### config.mk
export PLATFORM = ihp-sg13g2
export DESIGN_NAME = debounce_scheduler
export DESIGN_NICKNAME = d
export VERILOG_FILES = /design/src/rtl/debounce_pkg.sv /design/src/rtl/debounce_scheduler_tick_gen.sv /design/src/rtl/debounce_scheduler.sv
export SDC_FILE = /design/constraint.sdc
export NUM_CORES = 1
export LEC_CHECK = 0
export ABC_AREA = 1
export BUFFER_PORTS_ARGS = -buffer_cell sg13g2_buf_2
export CAP_MARGIN = 10
export CELL_PAD_IN_SITES_DETAIL_PLACEMENT = 0
export CELL_PAD_IN_SITES_GLOBAL_PLACEMENT = 1
export CORE_ASPECT_RATIO = 0.8
export CORE_UTILIZATION = 42
export CTS_CLUSTER_DIAMETER = 150
export DETAILED_ROUTE_END_ITERATION = 7
export HOLD_SLACK_MARGIN = 0.1
export PLACE_DENSITY_LB_ADDON = 0.1
export SLEW_MARGIN = 40
export SYNTH_ARGS = -nofsm -noshare
export SYNTH_HDL_FRONTEND = slang
export SYNTH_SLANG_ARGS = --single-unit
### constraint.sdc
create_clock -name clk -period 4.05 [get_ports clk]
set_clock_uncertainty 0.15 [all_clocks]
set_input_delay 0.81 -clock clk [delete_from_list [all_inputs] [get_ports clk]]
set_output_delay 0.81 -clock clk [all_outputs]
set_load 0.02 [all_outputs]
### src/rtl/debounce_pkg.sv
// debounce_pkg: shared channel state encoding and default timing constants
package debounce_pkg;
  typedef enum logic [1:0] {IDLE, PRESS_CHK, HELD, REL_CHK} ch_state_t;
  localparam int TICK_DIV_DEF = 3125000;
  localparam int STABLE_TICKS_DEF = 4;
endpackage

### src/rtl/debounce_scheduler_tick_gen.sv
// tick_gen: free-running sample tick, one clk wide every TICK_DIV enabled cycles
module tick_gen
  import debounce_pkg::*;
#(
  parameter int TICK_DIV = TICK_DIV_DEF
) (
  input  logic clk,
  input  logic reset,
  input  logic enable,
  output logic tick
);
  localparam logic [25:0] LAST = 26'(TICK_DIV - 1);
  logic [25:0] cnt;
  always_ff @(posedge clk or posedge reset)
    if (reset) cnt <= '0;
    else if (enable) cnt <= cnt == LAST ? '0 : cnt + 26'd1;
  assign tick = enable && cnt == LAST;
endmodule

### src/rtl/debounce_scheduler.sv
// debounce_scheduler: per-channel button debouncer sampled on a shared tick
module debounce_scheduler
  import debounce_pkg::*;
#(
  parameter int N_CH = 4,
  parameter int TICK_DIV = TICK_DIV_DEF,
  parameter int STABLE_TICKS = STABLE_TICKS_DEF
) (
  input  logic            clk,
  input  logic            reset,
  input  logic            enable,
  input  logic [N_CH-1:0] btn_in,
  output logic [N_CH-1:0] btn_level,
  output logic [N_CH-1:0] btn_press,
  output logic [N_CH-1:0] btn_release,
  output logic            tick_out
);
  localparam logic [2:0] ST = 3'(STABLE_TICKS);
  logic [N_CH-1:0] s1, sync, lvl_n, prs_n, rel_n;
  logic tick;
  always_ff @(posedge clk or posedge reset)
    if (reset) {s1, sync} <= '0;
    else {s1, sync} <= {btn_in, s1};
  tick_gen #(.TICK_DIV(TICK_DIV)) u_tick (
    .clk(clk),
    .reset(reset),
    .enable(enable),
    .tick(tick)
  );
  assign tick_out = tick;
  for (genvar i = 0; i < N_CH; i++) begin : g_ch
    ch_state_t st, st_n;
    logic [2:0] cnt, cnt_n;
    logic on, on_n;
    always_comb begin
      st_n = st;
      cnt_n = cnt;
      if (tick)
        case (st)
          IDLE:
            if (sync[i]) begin
              st_n = ST == 3'd1 ? HELD : PRESS_CHK;
              cnt_n = ST == 3'd1 ? 3'd0 : 3'd1;
            end
          PRESS_CHK:
            if (!sync[i]) begin
              st_n = IDLE;
              cnt_n = 3'd0;
            end else begin
              st_n = cnt + 3'd1 == ST ? HELD : PRESS_CHK;
              cnt_n = cnt + 3'd1 == ST ? 3'd0 : cnt + 3'd1;
            end
          HELD:
            if (!sync[i]) begin
              st_n = ST == 3'd1 ? IDLE : REL_CHK;
              cnt_n = ST == 3'd1 ? 3'd0 : 3'd1;
            end
          default:
            if (sync[i]) begin
              st_n = HELD;
              cnt_n = 3'd0;
            end else begin
              st_n = cnt + 3'd1 == ST ? IDLE : REL_CHK;
              cnt_n = cnt + 3'd1 == ST ? 3'd0 : cnt + 3'd1;
            end
        endcase
    end
    always_ff @(posedge clk or posedge reset)
      if (reset) begin
        st <= IDLE;
        cnt <= 3'd0;
      end else begin
        st <= st_n;
        cnt <= cnt_n;
      end
    assign on = st == HELD || st == REL_CHK;
    assign on_n = st_n == HELD || st_n == REL_CHK;
    assign lvl_n[i] = on_n;
    assign prs_n[i] = !on && st_n == HELD;
    assign rel_n[i] = on && st_n == IDLE;
  end
  always_ff @(posedge clk or posedge reset)
    if (reset) {btn_level, btn_press, btn_release} <= '0;
    else {btn_level, btn_press, btn_release} <= {lvl_n, prs_n, rel_n};
endmodule

==> results of run 1 <==
==> routing by layer <==
layer,GRT usage,routed length (um)
Metal3,0.1003,3698
Metal2,0.1131,3399
Metal4,0,29
Metal5,0,7
==> cells in the final DEF, fill, tap and decap left out, types with 2 or more instances in the layout <==
cell type       n
xnor2_1         9
nor2b_1         3
nor3_1         29
a21oi_1        28
dfrbpq_1       62
buf_1          13
nand4_1         8
nand2_1        29
dlygate4sd3_1   4
buf_8          16
nand3_1        12
nor3_2          3
o21ai_1         5
buf_2          19
and3_1          4
xor2_1          2
inv_1          54
nor2_1         26
nor4_1          4
==> state kept, by name, indices dropped and copies added (netlist names) <==
| register | flops |
|---|---|
| sync | 4 |
| s1 | 4 |
| g_ch.st | 8 |
| u_tick.cnt | 26 |
| btn_release | 4 |
| btn_press | 4 |
| g_ch.cnt | 12 |
==> power by group <==
group / internal [mW] / switching [mW]
Sequential: 0.867 / 0.0256
Combinational: 0.0266 / 0.0334
Clock: 0.298 / 0.164
==> cells by family after synthesis <==
kind of cell           share of synthesized area
AO/OA/AOI/OAI                            0.06422
XOR/XNOR                                 0.03267
buffers and inverters                    0.06719
flip-flops                                0.6214
AND/OR/NAND/NOR                           0.2146
==> cell type report <==
type,instances,area (sq um)
Sequential cell,62,3037
Clock buffer,17,391.9
Multi-Input combinational cell,165,1522
Inverter,52,283.0
Clock inverter,2,10.89
Fill cell,665,5763
Timing Repair Buffer,36,332.0
==> tightest hold or removal path, cell delays in order, from the launching register on <==
cell	delay [ps]
dfrbpq_1	180
inv_1	30
a21oi_1	30
==> worst min path at each step <==
stage | start | end | slack (ps) | cells after the start
after global placement | s1[3] | sync[3] | 30 | 0
after global routing | g_ch[1].cnt[2] | g_ch[1].cnt[2] | 130 | 2
after floorplan | s1[0] | sync[0] | 30 | 0
after CTS | g_ch[1].cnt[2] | g_ch[1].cnt[2] | 120 | 2
final | g_ch[1].cnt[2] | g_ch[1].cnt[2] | 120 | 2
after detailed placement | s1[2] | sync[2] | 40 | 0
==> run metrics, run 1 <==
CP endpoint=tick_out; leakage power=384.5 nW; # hold bufs at CTS=4; area post-placement=5109 sq um; reg2reg path depth=9; crit path cell chain=buf_2, inv_1, nor3_1, nand4_1, nor4_1, nand2_1, inv_1, buf_2; insertion delay to the later sink of the worst-skew pair=330 ps; max-cap violation count=0; Synth area leaders=dfrbpq_1, inv_1, nor3_1; IO buf count=19; syn_nets=292; Core Region=11340 sq um; Max-slew headroom=0.8758; YS warnings=1; syn avg cell area=17.15 sq um; first-pass GRT wire length=12040 um; die area=20460 sq um; WP data arrival=1550 ps; type of the worst min-delay path=flop to flop; RD Place Congestion=0.4725; FF-to-FF setup slack=2200 ps; post-detail-place hpwl=5321 um; first-pass detailed-route iteration total=4; worst setup path class=input port to output pin; status=finished, violations left; Clk pin slew, worst setup/hold paths=30 ps; final worst path period need=2514 ps; PD cells=253.7 nW/um^2; CP delay by family, top=simple AND/OR/NAND/NOR gates; Critical-path top delay cell=nor4_1; Final Cell Area=5577 sq um; GRT Overall Usage=0.05316; DRT iter0 DRCs=95; cell with the most instances after synthesis=dfrbpq_1; Slew @ Worst Pin=311.4 ps; postcts setup bufs=0; routed len/inst=21.36 um; fin nets=341; CP required=3090 ps; vias in the first global route=2123; post-CTS sizing=0; Seq/Total Area, Yosys=0.6214; TritonCTS Sinks=62; CTS tree=done; H-tree depth=4; Critical Path Stages=8; Setup WS post-layout=1536 ps; gr ovfl total=0; Placed Cells incl. Taps=311; RR Startpoint=u_tick.cnt[0]; failing checks=fanout limit; top_reg_cell synth=dfrbpq_1; Vert. Die Dim=131.5 um; final setup vio count=0; worst slack, placed=1525 ps; r2r endpoint=u_tick.cnt[25]; Crit. End Element=output pin; Die X=155.6 um; CP bufs+invs=4; highest clock rate=397.8 MHz; TNS Setup=0 ps; WHS=119.3 ps; largest net degree at the start of global routing=17; root buf cell=buf_4; Finished Core Util=0.4918; Mapped Cells=285; via count=1965; max-fanout violation count=1; DRC Markers=0; Setup crit start kind=input port; #FFs+latches synth=62; post-synth top area share=0.6214; most frequent cells after synthesis=dfrbpq_1, inv_1, nand2_1, nor3_1, a21oi_1; Starting Density=0.4310; Worst Setup SP=enable; Distinct cells, synth=20; final cell count without fillers=334; Peak VDD IR=2.697 mV; Synth area leader=dfrbpq_1; Synth Cell Area=4888 sq um; final hold vios=0; post-route ant nets=0; area grow syn2layout=14.11%; Vias/cell=5.883; share of the clock period used by the worst path after layout=0.6207; final wirelength=7133 um; initial antenna violation count=0; Slew Viols, Final=0; total design power=1.415 mW; TAP cells=0; Crit Path Max Fanout=7; critical path's largest stage delay=120 ps; Rows=25; Max clock buf depth=2; RSZ-0062 raised after global routing=no; ant diodes=0; share of layout cells above drive strength 1=0.1198; TritonCTS Buffers=17; num ports=20
(Power assumes the default switching activity.)
==> inputs of run 2 (changes only) <==
--- a/config.mk
+++ b/config.mk
@@ -5,7 +5,7 @@
 export SDC_FILE = /design/constraint.sdc
 export NUM_CORES = 1
 export LEC_CHECK = 0
-export ABC_AREA = 1
+export ABC_AREA = 0
 export BUFFER_PORTS_ARGS = -buffer_cell sg13g2_buf_2
 export CAP_MARGIN = 10
 export CELL_PAD_IN_SITES_DETAIL_PLACEMENT = 0
==> constraint.sdc (replaced) <==
create_clock -name clk -period 2.6 [get_ports clk]
set_clock_uncertainty 0.15 [all_clocks]
set_input_delay 0.52 -clock clk [delete_from_list [all_inputs] [get_ports clk]]
set_output_delay 0.52 -clock clk [all_outputs]
set_load 0.02 [all_outputs]
==> run metrics, run 2 <==
RR Startpoint=u_tick.cnt[16]; top_reg_cell synth=dfrbpq_1; Die X=157.9 um; Slew @ Worst Pin=329.4 ps; most common cell after layout, fill and taps aside=dfrbpq_1; Setup WS post-layout=492.9 ps; max FFs per register=26; Synth area leaders=dfrbpq_1, xnor2_1, xor2_1; insertion delay to the later sink of the worst-skew pair=330 ps; H-tree depth=4; Distinct cells, synth=25; Vias/cell=5.975; Top Registers=u_tick.cnt: 26 flops, g_ch.cnt: 12 flops, g_ch.st: 8 flops; post-detail-place hpwl=4929 um; total design power=2.187 mW; PD cells=376.0 nW/um^2; max-fanout violation count=1; Peak VDD IR=3.353 mV; Final Cell Area=5817 sq um; Core Region=11570 sq um; WP data arrival=1440 ps; DRC Markers=0; Crit. End Element=output pin; final setup vio count=0; # hold bufs at CTS=4; GRT Overall Usage=0.04967; failing checks=fanout limit; syn avg cell area=18.95 sq um; commonest cells after routing, fill and taps aside=dfrbpq_1, inv_1, nor2_1; fin nets=327; TAP cells=0; share of layout cells above drive strength 1=0.1156; TritonCTS Sinks=62; Max clock buf depth=2; worst setup path class=flop to output pin; highest clock rate=474.6 MHz; post-route ant nets=0; #FFs+latches synth=62; gr ovfl total=0; worst slack, placed=536.1 ps; YS warnings=1; worst hold path startpoint=g_ch[3].cnt[2]; TritonCTS Buffers=17; first-pass detailed-route iteration total=4; via count=1912; Max-slew headroom=0.8686; Mapped Cells=268; Synth area leader=dfrbpq_1; status=finished, violations left; vias in the first global route=1963; root buf cell=buf_4; routed len/inst=21.75 um; most frequent cells after synthesis=dfrbpq_1, nor2_1, inv_1; WHS=128.2 ps; type of the worst min-delay path=flop to flop; postcts setup bufs=0; most flop-heavy register=u_tick.cnt; CP required=1930 ps; area post-placement=5284 sq um; Clk pin slew, worst setup/hold paths=30 ps; final cell count without fillers=320; max-cap violation count=0; largest net degree at the start of global routing=17; num ports=20; FF-to-FF setup slack=890 ps; initial antenna violation count=0; Min-Delay Endpoint=g_ch[3].cnt[2]; RSZ-0062 raised after global routing=no; Synth Cell Area=5079 sq um; cell with the most instances after synthesis=dfrbpq_1; Rows=25; Slew Viols, Final=0; IO buf count=19; first-pass GRT wire length=11730 um; area grow syn2layout=14.54%; TNS Setup=0 ps; r2r endpoint=g_ch[2].st[1]; Crit Path Max Fanout=8; final worst path period need=2107 ps; Vert. Die Dim=133.4 um; post-synth top area share=0.5981; Starting Density=0.4391; reg2reg path depth=6; final wirelength=6961 um; Finished Core Util=0.5029; DRT iter0 DRCs=96; Seq/Total Area, Yosys=0.5981; Setup crit start kind=flop; WHS Path Cells=2; syn_nets=275; Placed Cells incl. Taps=293; final hold vios=0; post-CTS sizing=0; CTS tree=done; share of the clock period used by the worst path after layout=0.8104; ant diodes=0; RD Place Congestion=0.4508; die area=21060 sq um; leakage power=392.8 nW
run 2: cell count changes after synthesis, sizes merged, moves of 5 or more:
| cell | previous run | this run |
|---|---|---|
| xnor2 | 9 | 14 |
| buf | 6 | 11 |
| a21oi | 28 | 8 |
| nor3 | 32 | 13 |
| and2 | 1 | 13 |
| o21ai | 5 | 12 |
| xor2 | 2 | 14 |
| nand2b | 0 | 6 |
| nand2 | 29 | 15 |
| inv | 52 | 19 |
| nor2 | 27 | 20 |
| nand3b | 0 | 8 |
run 2: worst max-delay path by stage:
stage	start	end
final	u_tick.cnt[16]	tick_out
after detailed placement	enable	tick_out
after global routing	u_tick.cnt[16]	tick_out
after global placement	enable	tick_out
after CTS	u_tick.cnt[16]	tick_out
after floorplan	reset	btn_press[0]
run 2: kinds of logic (layout without fill, tap and decap cells):
kind of cell	count (synthesis)	in the layout	synth area share
AOI/OAI and AO/OA	24	24	0.04573
xor gates and xnor gates	28	28	0.08003
buffers and inverters	30	82	0.03823
DFF	62	62	0.5981
muxes	4	4	0.01429
and+or+nand+nor	120	120	0.2237
run 2: critical path, stage by stage (launching register included):
cell      delay [ps]
dfrbpq_1         220
and4_1           230
nand3_1          170
or4_1            340
inv_1             60
buf_2            100
run 2: report_power, final:
group	internal (mW)	switching [mW]
combinational	0.0459	0.0405
sequential	1.33	0.0402
clock	0.464	0.263
total	1.84	0.344
run 2: per-layer routing:
layer   track usage  up-vias  routed length (um)  part of all wire
Metal1            -     1061                   -                 -
Metal2       0.1101      837                3586              0.52
Metal3      0.09025       10                3346              0.48
Metal4            0        4                  20            0.0029
Metal5            0        -                   9            0.0013
run 2: final cells by class:
type | instances | area, sq um
timing repair buffer | 44 | 426.4
multi-input combinational | 176 | 1847
clock inverter | 2 | 10.89
sequential | 62 | 3037
fill | 654 | 5750
inverter | 19 | 103.4
clock buffer | 17 | 391.9
==> inputs of run 3 (changes only) <==
--- a/config.mk
+++ b/config.mk
@@ -5,7 +5,7 @@
 export SDC_FILE = /design/constraint.sdc
 export NUM_CORES = 1
 export LEC_CHECK = 0
-export ABC_AREA = 0
+export ABC_AREA = 1
 export BUFFER_PORTS_ARGS = -buffer_cell sg13g2_buf_2
 export CAP_MARGIN = 10
 export CELL_PAD_IN_SITES_DETAIL_PLACEMENT = 0
==> constraint.sdc (replaced) <==
create_clock -name clk -period 2 [get_ports clk]
set_clock_uncertainty 0.15 [all_clocks]
set_input_delay 0.4 -clock clk [delete_from_list [all_inputs] [get_ports clk]]
set_output_delay 0.4 -clock clk [all_outputs]
set_load 0.02 [all_outputs]
==> run metrics, run 3 (same netlist as run 1, synthesis figures left out) <==
CP bufs+invs=2; H-tree depth=4; final cell count without fillers=344; highest clock rate=553.1 MHz; Core Region=11340 sq um; share of layout cells above drive strength 1=0.1366; Metal4 wire length=22 um; CP delay by family, top=simple AND/OR/NAND/NOR gates; Metal2 wire length=3671 um; final setup vio count=0; largest net degree at the start of global routing=17; reg2reg path depth=8; area grow syn2layout=16.82%; via count=1975; leakage power=375.0 nW; critical path's largest stage delay=200 ps; CP required=1450 ps; Peak VDD IR=5.915 mV; Starting Density=0.4310; commonest cells after routing, fill and taps aside=dfrbpq_1, inv_1, nor3_1; first-pass GRT wire length=12410 um; TNS Setup=0 ps; DRC Markers=0; Critical-path top delay cell=dfrbpq_1; initial antenna violation count=0; Clk pin slew, worst setup/hold paths=30 ps; worst setup path class=flop to output pin; final wirelength=7337 um; post-route ant nets=0; TAP cells=0; routed len/inst=21.33 um; post-detail-place hpwl=5354 um; Crit Path Max Fanout=5; Vias/cell=5.741; vias in the first global route=2164; Max clock buf depth=2; WHS Path Cells=2; fin nets=351; Setup crit start kind=flop; GRT Overall Usage=0.05404; max-cap violation count=0; Vert. Die Dim=131.5 um; status=finished, violations left; Max-slew headroom=0.8580; PD cells=504.9 nW/um^2; Slew @ Worst Pin=356.1 ps; num ports=20; Rows=25; RSZ-0062 raised after global routing=no; die area=20460 sq um; RD Place Congestion=0.4637; most common cell after layout, fill and taps aside=dfrbpq_1; final worst path period need=1808 ps; max-fanout violation count=1; TritonCTS Buffers=17; share of the clock period used by the worst path after layout=0.9040; most flop-heavy register=u_tick.cnt; IO buf count=19; ant diodes=0; failing checks=fanout limit; Critical Path Stages=7; WP data arrival=1260 ps; Crit. End Element=output pin; gr ovfl total=0; type of the worst min-delay path=input port to flop; CTS tree=done; final hold vios=0; Slew Viols, Final=0; crit path cell chain=nand2_2, nor3_1, nand4_1, nor4_2, nand2_1, inv_2, buf_2; Placed Cells incl. Taps=316; first-pass detailed-route iteration total=4; root buf cell=buf_4; Die X=155.6 um; Top Registers=u_tick.cnt: 26 flops, g_ch.cnt: 12 flops, g_ch.st: 8 flops; max FFs per register=26; DR WL Metal3=3643 um; DRT iter0 DRCs=103; insertion delay to the later sink of the worst-skew pair=330 ps; TritonCTS Sinks=62
## run 3: cell types whose count changed in the layout (fill, tap and decap cells not counted), moves of 12 or more
| cell | delta |
|---|---|
| nor3_1 | +16 |
| xor2_1 | -12 |
| inv_1 | +32 |
| and2_1 | -12 |
| a21oi_1 | +20 |
| nand2_1 | +13 |
## run 3: power by group
part           switching, mW  total, mW  internal (mW)
clock                  0.338      0.943          0.604
sequential            0.0530       1.81           1.76
combinational         0.0719      0.132         0.0598
## run 3: path summary, 6_finish.rpt
kind                       slack [ps]             end      startpoint
max                               190        tick_out  u_tick.cnt[10]
min                               110   u_tick.cnt[0]          enable
max reg2reg                       310  u_tick.cnt[24]   u_tick.cnt[2]
min reg2reg                       120  g_ch[1].cnt[2]  g_ch[1].cnt[2]
max in group asynchronous        1030  u_tick.cnt[24]           reset
min in group asynchronous         230  u_tick.cnt[13]           reset
## run 3: repair_timing
item | 4_1_cts | 5_1_grt
setup buffers | 0 | 1
resized for setup | 0 | 3
hold endpoints to repair | 8 | 0
hold buffers | 8 | 0
endpoints found under the setup margin | 0 | 1
## run 3: metal layers
layer | global-route usage | share of wire
Metal5 | 0 | 0
Metal4 | 0 | 0.0030
Metal3 | 0.09910 | 0.50
Metal2 | 0.1186 | 0.50
## run 3: area by class of cell
cell class / count / area [sq um]
Clock buffer: 17 / 391.9
Clock inverter: 2 / 10.89
Fill cell: 678 / 5630
Inverter: 52 / 284.9
Multi-Input combinational cell: 165 / 1537
Sequential cell: 62 / 3037
Timing Repair Buffer: 46 / 448.2
## run 3: metrics by stage
stage	total power [mW]	hold slack (ps)	instance area, sq um	worst slack, ps	utilization
floorplan	1.902	33.58	4888	143.0	-
global placement	1.945	34.95	5153	203.6	0.4544
detailed placement	1.945	34.22	5153	170.3	0.4544
CTS	2.902	101.6	5686	69.25	0.5014
global route	2.992	101.4	5710	3.953	0.5035
finish	2.883	112.5	5710	192.0	0.5035
